===== src/rtl/mem_axi_bridge_if.sv =====
// axi_if: AXI4 channel bundle (AR/R/AW/W/B) shared by the bridge master and the RAM slave.
interface axi_if #(
  parameter int ADDR_WIDTH = 32,
  parameter int DATA_WIDTH = 32,
  parameter int ID_WIDTH   = 4
);
  logic [ID_WIDTH-1:0]     awid;
  logic [ADDR_WIDTH-1:0]   awaddr;
  logic [7:0]              awlen;
  logic [2:0]              awsize;
  logic [1:0]              awburst;
  logic                    awvalid, awready;
  logic [DATA_WIDTH-1:0]   wdata;
  logic [DATA_WIDTH/8-1:0] wstrb;
  logic                    wlast, wvalid, wready;
  logic [ID_WIDTH-1:0]     bid;
  logic [1:0]              bresp;
  logic                    bvalid, bready;
  logic [ID_WIDTH-1:0]     arid;
  logic [ADDR_WIDTH-1:0]   araddr;
  logic [7:0]              arlen;
  logic [2:0]              arsize;
  logic [1:0]              arburst;
  logic                    arvalid, arready;
  logic [ID_WIDTH-1:0]     rid;
  logic [DATA_WIDTH-1:0]   rdata;
  logic [1:0]              rresp;
  logic                    rlast, rvalid, rready;

  modport master (
    output awid, awaddr, awlen, awsize, awburst, awvalid, input awready,
    output wdata, wstrb, wlast, wvalid, input wready,
    input  bid, bresp, bvalid, output bready,
    output arid, araddr, arlen, arsize, arburst, arvalid, input arready,
    input  rid, rdata, rresp, rlast, rvalid, output rready
  );

  modport slave (
    input  awid, awaddr, awlen, awsize, awburst, awvalid, output awready,
    input  wdata, wstrb, wlast, wvalid, output wready,
    output bid, bresp, bvalid, input bready,
    input  arid, araddr, arlen, arsize, arburst, arvalid, output arready,
    output rid, rdata, rresp, rlast, rvalid, input rready
  );
endinterface


===== src/rtl/mem_axi_bridge.sv =====
// mem_axi_bridge: single-outstanding load/store port to AXI4 single-beat master.
// Optional address window check enabled by defining MEM_AXI_RANGE_CHECK_EN.
module mem_axi_bridge #(
  parameter int          DATA_WIDTH = 32,
  parameter logic [31:0] START_ADDR = 32'h8000_0000,
  parameter int          DATA_SIZE  = 4096
) (
  input  logic                  clk,
  input  logic                  rst,
  input  logic                  req_valid,
  output logic                  req_ready,
  input  logic                  req_we,
  input  logic [31:0]           req_addr,
  input  logic [3:0]            req_wstrb,
  input  logic [DATA_WIDTH-1:0] req_wdata,
  output logic                  resp_valid,
  input  logic                  resp_ready,
  output logic [DATA_WIDTH-1:0] resp_rdata,
  output logic                  resp_err,
  axi_if.master                 m_axi
);
  typedef enum logic [2:0] {S_IDLE, S_AR, S_R, S_AW, S_W, S_B, S_RESP} state_t;

  typedef struct packed {
    logic                  we;
    logic [29:0]           waddr;
    logic [3:0]            wstrb;
    logic [DATA_WIDTH-1:0] wdata;
  } req_t;

  state_t                state, state_n;
  req_t                  req_q;
  logic [DATA_WIDTH-1:0] rdata_q;
  logic                  err_q, range_err, acc, r_hs, b_hs;
  logic                  ar_on, aw_on, w_on;

  assign acc  = req_valid && req_ready;
  assign r_hs = m_axi.rvalid && m_axi.rready;
  assign b_hs = m_axi.bvalid && m_axi.bready;

`ifdef MEM_AXI_RANGE_CHECK_EN
  // 33-bit compare so a window ending at 2^32 does not wrap.
  localparam logic [32:0] END_ADDR = {1'b0, START_ADDR} + 33'(4 * DATA_SIZE);
  assign range_err = ({1'b0, req_addr} < {1'b0, START_ADDR}) || ({1'b0, req_addr} >= END_ADDR);
`else
  assign range_err = 1'b0;
`endif

  always_ff @(posedge clk) begin
    if (rst) begin
      state   <= S_IDLE;
      req_q   <= '0;
      rdata_q <= '0;
      err_q   <= 1'b0;
    end else begin
      state <= state_n;
      if (acc) begin
        req_q   <= '{we: req_we, waddr: req_addr[31:2], wstrb: req_wstrb, wdata: req_wdata};
        rdata_q <= '0;
        err_q   <= range_err;
      end
      if (r_hs) begin
        rdata_q <= m_axi.rdata;
        err_q   <= (m_axi.rresp != 2'b00);
      end
      if (b_hs) begin
        rdata_q <= '0;
        err_q   <= (m_axi.bresp != 2'b00);
      end
    end
  end

  always_comb begin
    state_n      = state;
    req_ready    = 1'b0;
    resp_valid   = 1'b0;
    ar_on        = 1'b0;
    aw_on        = 1'b0;
    w_on         = 1'b0;
    m_axi.rready = 1'b0;
    m_axi.bready = 1'b0;
    unique case (state)
      S_IDLE: begin
        req_ready = 1'b1;
        if (req_valid) state_n = range_err ? S_RESP : (req_we ? S_AW : S_AR);
      end
      S_AR:   begin ar_on = 1'b1;        if (m_axi.arready) state_n = S_R;    end
      S_R:    begin m_axi.rready = 1'b1; if (m_axi.rvalid)  state_n = S_RESP; end
      S_AW:   begin aw_on = 1'b1;        if (m_axi.awready) state_n = S_W;    end
      S_W:    begin w_on = 1'b1;         if (m_axi.wready)  state_n = S_B;    end
      S_B:    begin m_axi.bready = 1'b1; if (m_axi.bvalid)  state_n = S_RESP; end
      S_RESP: begin resp_valid = 1'b1;   if (resp_ready)    state_n = S_IDLE; end
      default: state_n = S_IDLE;
    endcase
  end

  // Address/data fields are zeroed whenever their valid is low.
  assign m_axi.arvalid = ar_on;
  assign m_axi.arid    = '0;
  assign m_axi.araddr  = ar_on ? {req_q.waddr, 2'b00} : '0;
  assign m_axi.arlen   = 8'd0;
  assign m_axi.arsize  = ar_on ? 3'b010 : 3'b000;
  assign m_axi.arburst = ar_on ? 2'b01 : 2'b00;

  assign m_axi.awvalid = aw_on;
  assign m_axi.awid    = '0;
  assign m_axi.awaddr  = aw_on ? {req_q.waddr, 2'b00} : '0;
  assign m_axi.awlen   = 8'd0;
  assign m_axi.awsize  = aw_on ? 3'b010 : 3'b000;
  assign m_axi.awburst = aw_on ? 2'b01 : 2'b00;

  assign m_axi.wvalid  = w_on;
  assign m_axi.wlast   = w_on;
  assign m_axi.wdata   = w_on ? req_q.wdata : '0;
  assign m_axi.wstrb   = w_on ? req_q.wstrb : '0;

  assign resp_rdata = resp_valid ? rdata_q : '0;
  assign resp_err   = resp_valid && err_q;

  logic unused_ok;
  assign unused_ok = ^{m_axi.bid, m_axi.rid, m_axi.rlast, req_addr[1:0], START_ADDR, 32'(DATA_SIZE)};
endmodule

===== src/flat_wrapper.sv =====
// flat-port wrapper written by rule: the top's interface ports become plain ports
module mem_axi_bridge_flat 
#(
  parameter int          DATA_WIDTH = 32,
  parameter logic [31:0] START_ADDR = 32'h8000_0000,
  parameter int          DATA_SIZE  = 4096
)
  (clk, rst, req_valid, req_ready, req_we, req_addr, req_wstrb, req_wdata, resp_valid, resp_ready, resp_rdata, resp_err, m_axi_awid, m_axi_awaddr, m_axi_awlen, m_axi_awsize, m_axi_awburst, m_axi_awvalid, m_axi_awready, m_axi_wdata, m_axi_wstrb, m_axi_wlast, m_axi_wvalid, m_axi_wready, m_axi_bid, m_axi_bresp, m_axi_bvalid, m_axi_bready, m_axi_arid, m_axi_araddr, m_axi_arlen, m_axi_arsize, m_axi_arburst, m_axi_arvalid, m_axi_arready, m_axi_rid, m_axi_rdata, m_axi_rresp, m_axi_rlast, m_axi_rvalid, m_axi_rready);
  axi_if #(.DATA_WIDTH(DATA_WIDTH)) m_axi_i ();
  input  logic clk;
  input  logic rst;
  input  logic req_valid;
  output logic req_ready;
  input  logic req_we;
  input  logic [31:0] req_addr;
  input  logic [3:0] req_wstrb;
  input  logic [DATA_WIDTH-1:0] req_wdata;
  output logic resp_valid;
  input  logic resp_ready;
  output logic [DATA_WIDTH-1:0] resp_rdata;
  output logic resp_err;
  output wire logic [$bits(m_axi_i.awid)-1:0] m_axi_awid;
  output wire logic [$bits(m_axi_i.awaddr)-1:0] m_axi_awaddr;
  output wire logic [$bits(m_axi_i.awlen)-1:0] m_axi_awlen;
  output wire logic [$bits(m_axi_i.awsize)-1:0] m_axi_awsize;
  output wire logic [$bits(m_axi_i.awburst)-1:0] m_axi_awburst;
  output wire logic [$bits(m_axi_i.awvalid)-1:0] m_axi_awvalid;
  input wire logic [$bits(m_axi_i.awready)-1:0] m_axi_awready;
  output wire logic [$bits(m_axi_i.wdata)-1:0] m_axi_wdata;
  output wire logic [$bits(m_axi_i.wstrb)-1:0] m_axi_wstrb;
  output wire logic [$bits(m_axi_i.wlast)-1:0] m_axi_wlast;
  output wire logic [$bits(m_axi_i.wvalid)-1:0] m_axi_wvalid;
  input wire logic [$bits(m_axi_i.wready)-1:0] m_axi_wready;
  input wire logic [$bits(m_axi_i.bid)-1:0] m_axi_bid;
  input wire logic [$bits(m_axi_i.bresp)-1:0] m_axi_bresp;
  input wire logic [$bits(m_axi_i.bvalid)-1:0] m_axi_bvalid;
  output wire logic [$bits(m_axi_i.bready)-1:0] m_axi_bready;
  output wire logic [$bits(m_axi_i.arid)-1:0] m_axi_arid;
  output wire logic [$bits(m_axi_i.araddr)-1:0] m_axi_araddr;
  output wire logic [$bits(m_axi_i.arlen)-1:0] m_axi_arlen;
  output wire logic [$bits(m_axi_i.arsize)-1:0] m_axi_arsize;
  output wire logic [$bits(m_axi_i.arburst)-1:0] m_axi_arburst;
  output wire logic [$bits(m_axi_i.arvalid)-1:0] m_axi_arvalid;
  input wire logic [$bits(m_axi_i.arready)-1:0] m_axi_arready;
  input wire logic [$bits(m_axi_i.rid)-1:0] m_axi_rid;
  input wire logic [$bits(m_axi_i.rdata)-1:0] m_axi_rdata;
  input wire logic [$bits(m_axi_i.rresp)-1:0] m_axi_rresp;
  input wire logic [$bits(m_axi_i.rlast)-1:0] m_axi_rlast;
  input wire logic [$bits(m_axi_i.rvalid)-1:0] m_axi_rvalid;
  output wire logic [$bits(m_axi_i.rready)-1:0] m_axi_rready;
  assign m_axi_awid = m_axi_i.awid;
  assign m_axi_awaddr = m_axi_i.awaddr;
  assign m_axi_awlen = m_axi_i.awlen;
  assign m_axi_awsize = m_axi_i.awsize;
  assign m_axi_awburst = m_axi_i.awburst;
  assign m_axi_awvalid = m_axi_i.awvalid;
  assign m_axi_i.awready = m_axi_awready;
  assign m_axi_wdata = m_axi_i.wdata;
  assign m_axi_wstrb = m_axi_i.wstrb;
  assign m_axi_wlast = m_axi_i.wlast;
  assign m_axi_wvalid = m_axi_i.wvalid;
  assign m_axi_i.wready = m_axi_wready;
  assign m_axi_i.bid = m_axi_bid;
  assign m_axi_i.bresp = m_axi_bresp;
  assign m_axi_i.bvalid = m_axi_bvalid;
  assign m_axi_bready = m_axi_i.bready;
  assign m_axi_arid = m_axi_i.arid;
  assign m_axi_araddr = m_axi_i.araddr;
  assign m_axi_arlen = m_axi_i.arlen;
  assign m_axi_arsize = m_axi_i.arsize;
  assign m_axi_arburst = m_axi_i.arburst;
  assign m_axi_arvalid = m_axi_i.arvalid;
  assign m_axi_i.arready = m_axi_arready;
  assign m_axi_i.rid = m_axi_rid;
  assign m_axi_i.rdata = m_axi_rdata;
  assign m_axi_i.rresp = m_axi_rresp;
  assign m_axi_i.rlast = m_axi_rlast;
  assign m_axi_i.rvalid = m_axi_rvalid;
  assign m_axi_rready = m_axi_i.rready;
  mem_axi_bridge #(.DATA_WIDTH(DATA_WIDTH), .START_ADDR(START_ADDR), .DATA_SIZE(DATA_SIZE)) u_core (.clk(clk), .rst(rst), .req_valid(req_valid), .req_ready(req_ready), .req_we(req_we), .req_addr(req_addr), .req_wstrb(req_wstrb), .req_wdata(req_wdata), .resp_valid(resp_valid), .resp_ready(resp_ready), .resp_rdata(resp_rdata), .resp_err(resp_err), .m_axi(m_axi_i));
endmodule

===== config.mk =====
export PLATFORM = asap7
export DESIGN_NAME = mem_axi_bridge_flat
export DESIGN_NICKNAME = d
export VERILOG_FILES = /design/src/rtl/mem_axi_bridge_if.sv /design/src/rtl/mem_axi_bridge.sv /design/src/flat_wrapper.sv
export SDC_FILE = /design/constraint.sdc
export NUM_CORES = 1
export LEC_CHECK = 0
export ABC_AREA = 0
export BUFFER_PORTS_ARGS = -buffer_cell BUFx3_ASAP7_75t_R
export CAP_MARGIN = 20
export CORE_AREA = 1 1 14.3 14.5
export CORNER = TC
export CTS_CLUSTER_SIZE = 12
export DETAILED_ROUTE_END_ITERATION = 12
export DIE_AREA = 0 0 15.3 15.5
export PLACE_DENSITY = 0.89
export REMOVE_ABC_BUFFERS = 1
export SYNTH_ARGS = -nofsm -noshare
export SYNTH_HDL_FRONTEND = slang
export SYNTH_SLANG_ARGS = --single-unit

===== constraint.sdc =====
# times in ps, capacitances in fF
create_clock -name clk -period 233 [get_ports clk]
set_input_delay 34.95 -clock clk [delete_from_list [all_inputs] [get_ports clk]]
set_output_delay 34.95 -clock clk [all_outputs]
set_load 1 [all_outputs]

==> run_results.csv, run 1 <==
group,metric,value,unit
floorplan,coreArea,175,sq um
sta,drv_slew,0,
sta,skew,4.38,ps
sta,worst_pin_slew,114,ps
status,outcome,"finished, violations left",
floorplan,initial_core_util,42.4,%
sta,rsz0062_at_grt,"true",
clock_tree,root_buffer,"BUFx4",
placed_design,dp_hpwl,1440,um
drt,drtPass1Iterations,4,
sta,fin_crit,323,ps
synth,yosysTopAreaCellShare,40.0,%
critical_path,critPathLaunchType,"flip-flop",
global_route,grt_pass1_vias,6392,
power,leakagePower,129,nW
synth,yosysMostFrequentCell,"NOR2x1",
synth,yosysTopAreaCell,"DFFHQNx1",
global_route,grt_pass1_wl,3260,um
global_route,grt_max_degree,71,
clock_tree,cts_max_path_buffers,2,
drt,wl_per_cell,2.20,um
critical_path,r2r_setup_slack,-60,ps
layout,drive_above_1_share,62.4,%
layout,num-fill-cells,718,
critical_path,critPathMaxStageDelay,66,ps
synth,avgSynthCellArea,0.123,sq um
synth,yosys-top-cells-count,"NOR2x1, DFFHQNx1, BUFx2, NAND2x1, OA211x2",
sta,slew_headroom,64.3,%
synth,synthTopCellsByArea,"DFFHQNx1, NOR2x1, OA211x2, BUFx2, NAND2x1",
layout,final_nets,1097,
critical_path,crit_chain,"BUFx3 -> OR3x2 -> BUFx6f -> NOR2x1 -> BUFx3",
synth,synth_cell_types,28,
drt,routed_wl,2370,um
sta,fmax,3100,MHz
floorplan,dieArea,237,sq um
drt,drt_iter0_drc,154,
synth,synthArstFlopShare,0,%
clock_tree,cts_max_level,3,
sta,period_share,139,%
placed_design,gp_congestion,0.596,
drt,ant_nets,0,
min_path,hp-class,"input pin to flip-flop",
synth,synth_ff_type,"DFFHQNx1",
critical_path,path_max_fanout,8,
clock_tree,cts.clk_slew.worst_paths,29,ps
critical_path,worstSetupPathType,"flip-flop to output pin",
drt,vias_per_cell,6.49,
sta,hold_viol_final,0,
synth,yosysSeqAreaShare,40.0,%
clock_tree,cts_tree,"built",
placed_design,dp_slack,-27.1,ps
clock_tree,worstSkewPairLatency,66,ps
critical_path,cp_slowest_cell,"DFFHQNx1",
layout,postLayoutCoreUtil,68.0,%
critical_path,cp-end-kind,"output pin",
floorplan,num_io_pins,298,
floorplan,die_h,15.5,um
status,violations,"negative setup slack",
critical_path,required,198,ps
placed_design,io_buffers,252,
sta,holdWs,3.86,ps
clock_tree,cts_buffers,9,
layout,antenna_cells,0,
floorplan,die_w,15.3,um
synth,synthCells,602,
synth,yosys_warnings,1,
clock_tree,clkSinkCount,102,
drt,num_vias,6989,
sta,worst_slack,-89.8,ps
floorplan,floorplan.rows,49,
critical_path,cpMostUsedCell,"BUFx3",
synth,netlist_area,74.3,sq um
power,vdd_ir_drop_max,8.35,mV
job,drv_cap,0,
global_route,overflow,0,
synth,ys_seq_elements,102,
drt,drcViolationCount,0,
sta,finalSetupViolations,242,
power,p_per_area,22100,nW/um^2
layout,area_growth,60.3,%
critical_path,cp.arrival,288,ps
global_route,track_usage,10.7,%
[final timing paths]
check,startpoint,endpoint,depth (start not counted)
setup reg to reg,u_core.state[1]$_SDFFE_PP0P_,u_core.state[1]$_SDFFE_PP0P_,9
setup / recovery,u_core.state[1]$_SDFFE_PP0P_,m_axi_awaddr[25],5
hold / removal,m_axi_rdata[15],u_core.rdata_q[15]$_SDFFE_PP0P_,3
hold reg to reg,u_core.rdata_q[4]$_SDFFE_PP0P_,u_core.rdata_q[4]$_SDFFE_PP0P_,3
[worst max-delay path: cells and delay by family (launching register included)]
family        cells  cell delay [ps]
buf+inv           3               84
simple gates      2               68
flops             1               66
[metrics by stage]
| step | TNS [ps] | instance area (sq um) | instances | power [W] |
|---|---|---|---|---|
| after global routing | -15992 | 119 | 1077 | 0.00270 |
| after global placement | -2436 | 98.8 | 938 | 0.00182 |
| after CTS | -12008 | 111 | 1038 | 0.00236 |
| after detailed placement | -2811 | 98.8 | 938 | 0.00183 |
| after floorplan | -26739 | 69.0 | 545 | 0.00155 |
| final | -13663 | 119 | 1077 | 0.00263 |
[layout make-up]
| cell class | instances | area, sq um | share of cell area (%) |
|---|---|---|---|
| clock buffer | 13 | 1.97 | 1.65 |
| tie | 34 | 1.49 | 1.25 |
| inverter | 42 | 1.94 | 1.63 |
| multi-input combinational | 369 | 39.9 | 33.5 |
| timing repair buffer | 416 | 41.0 | 34.4 |
| clock inverter | 3 | 0.219 | 0.184 |
| tap | 98 | 2.86 | 2.40 |
| sequential | 102 | 29.7 | 25.0 |
[layer usage]
layer | routed length (um) | track usage, % | vias to the layer above | share of wire [%]
M1 | - | - | 2657 | -
M2 | 784 | 23.0 | 3552 | 33
M3 | 1100 | 19.8 | 642 | 47
M4 | 365 | 6.13 | 134 | 15
M5 | 110 | 4.09 | 2 | 4.6
M6 | 0 | 0 | 2 | 0
M7 | 1 | 0 | - | 0.042
[sequential cells by signal (all words and copies together) (netlist names)]
register        count
u_core.req_q       66
u_core.rdata_q     32
u_core.state        3
u_core.err_q        1
[kinds of logic (layout without fill, tap and decap cells)]
group | count (synthesis) | in the layout | synth area share, %
buffers and inverters | 132 | 474 | 11.7
AND/OR/NAND/NOR | 257 | 259 | 30.7
flip-flops | 102 | 102 | 40.0
AO/OA/AOI/OAI | 110 | 110 | 17.5
other | 1 | 34 | 0.0589
[cell usage in the layout, fill, tap and decap left out]
cell type  netlist  routed
BUFx6f           2      41
NAND2x1         69      62
AO32x1          32      32
AO21x1           1       1
OR3x2            1       3
NOR2x1         132      84
AOI221x1         1       1
AND3x1           4       3
AND2x2          37      34
INVx3            2       5
OA21x2           4       4
AND2x4           1       4
BUFx10           0       5
INVx1           38      37
INVx2            2       3
AO221x1          1       1
DFFHQNx1       102     102
BUFx12f          0      17
OR2x6            0       3
AOI21x1          2       2
OAI21x1          1       1
BUFx3            4     278
AO31x2           1       1
BUFx4            0       9
AND5x2           1       1
BUFx24           0       1
OR4x1            4       4
NOR2x2           0      48
NAND2x2          0       7
BUFx2           84      75
AND3x4           0       2
TIELOx1          1      34
OR3x1            6       4
BUFx4f           0       3
OA211x2         67      67
[repair_timing]
item / CTS / global route
setup buffers: 14 / 15
hold buffers: 66 / 9
endpoints found under the setup margin: 242 / 243
hold endpoints to repair: 66 / 9
gates resized for setup: 83 / 86
pin swaps: 13 / 11
gates cloned: 7 / 18
[power breakdown]
group / internal (W) / switching (W)
combinational: 0.000742 / 0.000569
clock: 0.000172 / 0.000178
sequential: 0.000779 / 0.000187
total: 0.00169 / 0.000934
(Power assumes the default switching activity.)
==> run 2: changes to the inputs <==
--- a/config.mk
+++ b/config.mk
@@ -13,8 +13,10 @@
 export CTS_CLUSTER_SIZE = 12
 export DETAILED_ROUTE_END_ITERATION = 12
 export DIE_AREA = 0 0 15.3 15.5
-export PLACE_DENSITY = 0.89
+export GPL_ROUTABILITY_DRIVEN = 0
+export PLACE_DENSITY = 0.78
 export REMOVE_ABC_BUFFERS = 1
 export SYNTH_ARGS = -nofsm -noshare
 export SYNTH_HDL_FRONTEND = slang
 export SYNTH_SLANG_ARGS = --single-unit
+export TNS_END_PERCENT = 50
==> run_results.csv, run 2 (same netlist as run 1, synthesis figures left out) <==
group,metric,value,unit
clock_tree,cts_max_level,3,
global_route,overflow,0,
floorplan,floorplan.rows,49,
drt,m3_length,933,um
layout,final_common_cell,"BUFx3",
critical_path,cp_top_family,"buffers and inverters",
floorplan,coreArea,175,sq um
floorplan,die_h,15.5,um
layout,postLayoutCoreUtil,66.3,%
clock_tree,cts_buffers,9,
drt,routed_wl,2170,um
power,power,0.00242,W
critical_path,cp_num_buf_inv,3,
critical_path,critPathLaunchType,"flip-flop",
layout,final_cell_mix,"BUFx3, DFFHQNx1, BUFx2",
sta,worst_slack,-93.8,ps
floorplan,num_io_pins,298,
power,leakagePower,123,nW
critical_path,cp-end-kind,"output pin",
clock_tree,clkSinkCount,102,
layout,largest_reg_flops,66,
power,vdd_ir_drop_max,5.96,mV
status,outcome,"finished, violations left",
power,p_per_area,20800,nW/um^2
sta,slew_headroom,70.1,%
global_route,track_usage,10.5,%
critical_path,crit_chain,"BUFx3 -> OR3x2 -> BUFx12f -> NOR2x1 -> BUFx3",
layout,design_area,116,sq um
critical_path,r2r_setup_slack,-60,ps
drt,m4_length,378,um
placed_design,io_buffers,252,
floorplan,die_w,15.3,um
status,violations,"negative setup slack",
drt,ant_nets,0,
critical_path,worstSetupPathType,"flip-flop to output pin",
global_route,grt_max_degree,54,
job,drv_cap,0,
sta,drv_slew,0,
sta,hold_viol_final,0,
floorplan,initial_core_util,42.4,%
placed_design,place_area,98.9,sq um
clock_tree,root_buffer,"BUFx4",
sta,finalSetupViolations,243,
layout,area_growth,56.3,%
layout,antenna_cells,0,
sta,fmax,3060,MHz
drt,drcViolationCount,0,
critical_path,critPathMaxStageDelay,72,ps
layout,drive_above_1_share,62.6,%
layout,final_nets,1088,
sta,rsz0062_at_grt,"true",
drt,wl_m2,740,um
layout,top_regs,"u_core.req_q: 66 flops, u_core.rdata_q: 32 flops, u_core.state: 3 flops",
sta,worst_pin_slew,95.7,ps
drt,vias_per_cell,6.41,
critical_path,cp.arrival,292,ps
sta,period_share,140,%
drt,num_vias,6846,
sta,skew,4.28,ps
critical_path,required,198,ps
layout,regMostFlops,"u_core.req_q",
sta,holdWs,5.61,ps
floorplan,dieArea,237,sq um
clock_tree,cts_tree,"built",
placed_design,dp_hpwl,1430,um
drt,wl_per_cell,2.03,um
critical_path,path_max_fanout,16,
sta,fin_setup_tns,-15763,ps
drt,drt_iter0_drc,192,
critical_path,cpMostUsedCell,"BUFx3",
global_route,grt_pass1_vias,6544,
min_path,hp-class,"input pin to flip-flop",
clock_tree,cts_max_path_buffers,2,
clock_tree,worstSkewPairLatency,67,ps
clock_tree,cts.clk_slew.worst_paths,37,ps
drt,drtPass1Iterations,3,
sta,fin_crit,327,ps
critical_path,cp_slowest_cell,"DFFHQNx1",
layout,num-fill-cells,765,
global_route,grt_pass1_wl,3210,um
==> run 2: cell count changes in the layout (fill, tap and decap cells not counted), moves of 4 or more <==
cell / before / now
BUFx12f: 17 / 8
BUFx10: 5 / 0
NAND2x1: 62 / 66
BUFx2: 75 / 99
NOR2x1: 84 / 78
BUFx6f: 41 / 29
NOR2x2: 48 / 54
NAND2x2: 7 / 3
BUFx3: 278 / 272
==> run 2: metrics by stage <==
stage | setup slack [ps] | cells
2_1_floorplan | -193 | 545
3_3_place_gp | -27.6 | 935
3_5_place_dp | -31.3 | 935
4_1_cts | -90.1 | 1053
5_1_grt | -104 | 1068
6_report | -93.8 | 1068
==> run 2: where the power goes <==
group | internal (W) | switching [W] | total [W]
combinational | 0.000587 | 0.000497 | 0.00108
sequential | 0.000779 | 0.000187 | 0.000966
clock | 0.000176 | 0.000195 | 0.000371
==> run 2: path summary, 6_finish.rpt <==
path,from,end,cells after the start
min,req_addr[10],u_core.req_q[44]$_SDFFE_PP0P_,3
max reg2reg,u_core.state[2]$_SDFFE_PP0P_,u_core.req_q[34]$_SDFFE_PP0P_,8
min reg2reg,u_core.rdata_q[29]$_SDFFE_PP0P_,u_core.rdata_q[29]$_SDFFE_PP0P_,3
max,u_core.state[2]$_SDFFE_PP0P_,resp_rdata[8],5
==> run 2: cell type report <==
cell class | count | area (sq um) | share of cell area (%)
sequential | 102 | 29.8 | 25.6
multi-input combinational | 367 | 39.4 | 34.0
timing repair buffer | 409 | 37.8 | 32.5
clock buffer | 12 | 1.91 | 1.65
tap | 98 | 2.86 | 2.46
inverter | 42 | 2.01 | 1.73
tie | 34 | 1.49 | 1.28
clock inverter | 4 | 0.875 | 0.753
==> run 2: what timing repair did <==
| action | 4_1_cts | 5_1_grt |
|---|---|---|
| gates cloned | 5 | 1 |
| endpoints found under the setup margin | 242 | 243 |
| hold buffers | 90 | 8 |
| resized for setup | 62 | 46 |
| pin swaps | 6 | 38 |
| setup buffers | 7 | 6 |
| hold endpoints to repair | 90 | 8 |
==> run 2: metal layers <==
layer,share of wire [%],vias to the layer above,GRT usage [%]
M1,-,2637,-
M2,34,3475,22.9
M3,43,599,18.2
M4,17,135,6.57
M5,5.2,0,4.39
M6,0,0,0
M7,0,-,0
==> run 2: worst reg2reg max path: stages, from the launching register on <==
cell,delay [ps]
DFFHQNx1,73
BUFx3,27
BUFx3,17
BUFx6f,16
NAND2x2,9
OR2x6,31
BUFx24,30
NAND2x1,49
OA211x2,30
==> run 3: changes to the inputs <==
--- a/config.mk
+++ b/config.mk
@@ -5,14 +5,15 @@
 export SDC_FILE = /design/constraint.sdc
 export NUM_CORES = 1
 export LEC_CHECK = 0
-export ABC_AREA = 0
+export ABC_AREA = 1
 export BUFFER_PORTS_ARGS = -buffer_cell BUFx3_ASAP7_75t_R
 export CAP_MARGIN = 20
-export CORE_AREA = 1 1 14.3 14.5
+export CORE_AREA = 1 1 14.7 14.9
 export CORNER = TC
+export CTS_BUF_LIST = BUFx8_ASAP7_75t_R BUFx16f_ASAP7_75t_R
 export CTS_CLUSTER_SIZE = 12
 export DETAILED_ROUTE_END_ITERATION = 12
-export DIE_AREA = 0 0 15.3 15.5
+export DIE_AREA = 0 0 15.7 15.9
 export GPL_ROUTABILITY_DRIVEN = 0
 export PLACE_DENSITY = 0.78
 export REMOVE_ABC_BUFFERS = 1
==> run_results.csv, run 3 <==
group,metric,value,unit
sta,worst_pin_slew,72.6,ps
sta,finalSetupViolations,243,
clock_tree,root_buffer,"BUFx8",
layout,top_regs,"u_core.req_q: 66 flops, u_core.rdata_q: 32 flops, u_core.state: 3 flops",
floorplan,die_w,15.7,um
drt,vias_per_cell,6.11,
sta,period_share,122,%
synth,yosysTopAreaCell,"DFFHQNx1",
layout,largest_reg_flops,66,
synth,yosysMostFrequentCell,"INVx1",
sta,rsz0062_at_grt,"true",
sta,holdWs,3.89,ps
critical_path,cp.arrival,250,ps
clock_tree,cts_max_level,3,
synth,netlist_area,80.6,sq um
synth,synthArstFlopShare,0,%
power,power,0.00281,W
floorplan,initial_core_util,42.9,%
drt,drt_iter0_drc,121,
drt,ant_nets,0,
floorplan,floorplan.rows,51,
sta,worst_slack,-52.0,ps
drt,m3_length,903,um
sta,hold_viol_final,0,
sta,slew_headroom,77.3,%
layout,stdcell_count,1089,
layout,area_growth,42.9,%
synth,synth_cell_types,26,
layout,final_nets,1105,
critical_path,required,198,ps
synth,yosys_warnings,1,
sta,skew,3.68,ps
clock_tree,cts_max_path_buffers,2,
floorplan,die_h,15.9,um
clock_tree,cts_tree,"built",
drt,drcViolationCount,0,
synth,yosysSeqAreaShare,36.9,%
layout,drive_above_1_share,51.2,%
synth,synthTopCellsByArea,"DFFHQNx1, OA211x2, NAND2x1, NOR2x1, AND3x1",
layout,antenna_cells,0,
drt,drtPass1Iterations,4,
floorplan,dieArea,250,sq um
critical_path,cp-end-kind,"output pin",
placed_design,io_buffers,252,
global_route,overflow,0,
clock_tree,cts.clk_slew.worst_paths,20,ps
drt,wl_m2,670,um
drt,num_vias,6653,
power,vdd_ir_drop_max,8.22,mV
floorplan,num_io_pins,298,
drt,routed_wl,2040,um
job,drv_cap,0,
power,leakagePower,125,nW
drt,m4_length,243,um
clock_tree,cts_buffers,9,
min_path,hp-class,"input pin to flip-flop",
clock_tree,clkSinkCount,102,
synth,avgSynthCellArea,0.119,sq um
drt,wl_per_cell,1.87,um
min_path,whs_path_depth,3,
critical_path,r2r_cells,10,
clock_tree,worstSkewPairLatency,56,ps
layout,regMostFlops,"u_core.req_q",
synth,synth_ff_type,"DFFHQNx1",
sta,fin_setup_tns,-9666,ps
sta,fin_crit,285,ps
layout,num-fill-cells,954,
synth,synthCells,680,
sta,fmax,3510,MHz
layout,final_cell_mix,"BUFx3, INVx1, DFFHQNx1",
placed_design,dp_slack,-16.3,ps
power,p_per_area,24400,nW/um^2
critical_path,critPathLaunchType,"flip-flop",
status,violations,"negative setup slack",
layout,final_common_cell,"BUFx3",
global_route,grt_max_degree,42,
synth,ys_seq_elements,102,
critical_path,path_max_fanout,9,
global_route,grt_pass1_vias,6426,
critical_path,worstSetupPathType,"flip-flop to output pin",
synth,yosysTopAreaCellShare,36.9,%
global_route,track_usage,9.59,%
placed_design,place_inst,1018,
status,outcome,"finished, violations left",
global_route,grt_pass1_wl,3060,um
synth,yosys-top-cells-count,"INVx1, DFFHQNx1, NAND2x1, NOR2x1, BUFx2",
floorplan,coreArea,188,sq um
placed_design,dp_hpwl,1480,um
sta,drv_slew,0,
## run 3: through the flow
step                      utilization, %  cell area, sq um
after global routing                61.3               115
after global placement              55.8               105
after detailed placement            55.8               105
after floorplan                        -              74.5
final                               61.3               115
after CTS                           60.4               114
## run 3: cells by family (layout without fill, tap and decap cells)
group / count (synthesis) / in the layout / synth area share [%]
AOI/OAI and AO/OA: 107 / 107 / 16.7
other: 1 / 34 / 0.0542
and+or+nand+nor: 268 / 268 / 30.7
xor gates and xnor gates: 1 / 1 / 0.199
DFF: 102 / 102 / 36.9
buffers and inverters: 201 / 475 / 15.5
## run 3: metal layers
metal	up-vias	share of wire, %	GRT usage (%)
M1	2693	-	-
M2	3288	33	19.0
M3	463	44	17.9
M4	209	12	4.17
M5	0	11	6.22
M6	0	0	0
M7	-	0	0
## run 3: final timing paths
kind | slack [ps] | endpoint | startpoint
hold reg to reg | 64 | u_core.rdata_q[7]$_SDFFE_PP0P_ | u_core.rdata_q[7]$_SDFFE_PP0P_
hold / removal | 4 | u_core.err_q$_SDFFE_PP0P_ | m_axi_bresp[1]
setup reg to reg | -41 | u_core.rdata_q[29]$_SDFFE_PP0P_ | u_core.state[2]$_SDFFE_PP0P_
setup / recovery | -52 | m_axi_wdata[12] | u_core.state[1]$_SDFFE_PP0P_
## run 3: report_power, final
| part | switching [W] | leakage, nW | total (W) | internal, W |
|---|---|---|---|---|
| Sequential | 0.000120 | 22.8 | 0.000888 | 0.000768 |
| Clock | 0.000183 | 3.28 | 0.000367 | 0.000184 |
| Combinational | 0.000806 | 98.5 | 0.00156 | 0.000753 |
| Total | 0.00111 | 125 | 0.00281 | 0.00170 |
## run 3: worst max-delay path, cell delays in order (launching register included)
cell and delay [ps]:
DFFHQNx1 54, BUFx6f 28, NAND2x2 19, NOR2x2 23
BUFx6f 27, AND2x2 21, BUFx3 17
## run 3: repair_timing
| item | CTS | global route |
|---|---|---|
| gates cloned | 6 | 2 |
| gates resized for setup | 47 | 23 |
| endpoints found under the hold margin | 35 | 0 |
| hold buffers | 33 | 0 |
| setup endpoints to repair | 243 | 243 |
| setup buffers | 11 | 4 |
| pin swaps | 12 | 6 |
## run 3: area by class of cell
type / instances / area (sq um) / area share [%]
timing repair buffer: 349 / 33.5 / 29.0
clock inverter: 5 / 0.365 / 0.316
clock buffer: 11 / 2.07 / 1.80
sequential: 102 / 29.7 / 25.8
multi-input combinational: 376 / 40.2 / 34.9
inverter: 110 / 4.96 / 4.30
tie: 34 / 1.49 / 1.29
tap: 102 / 2.97 / 2.58
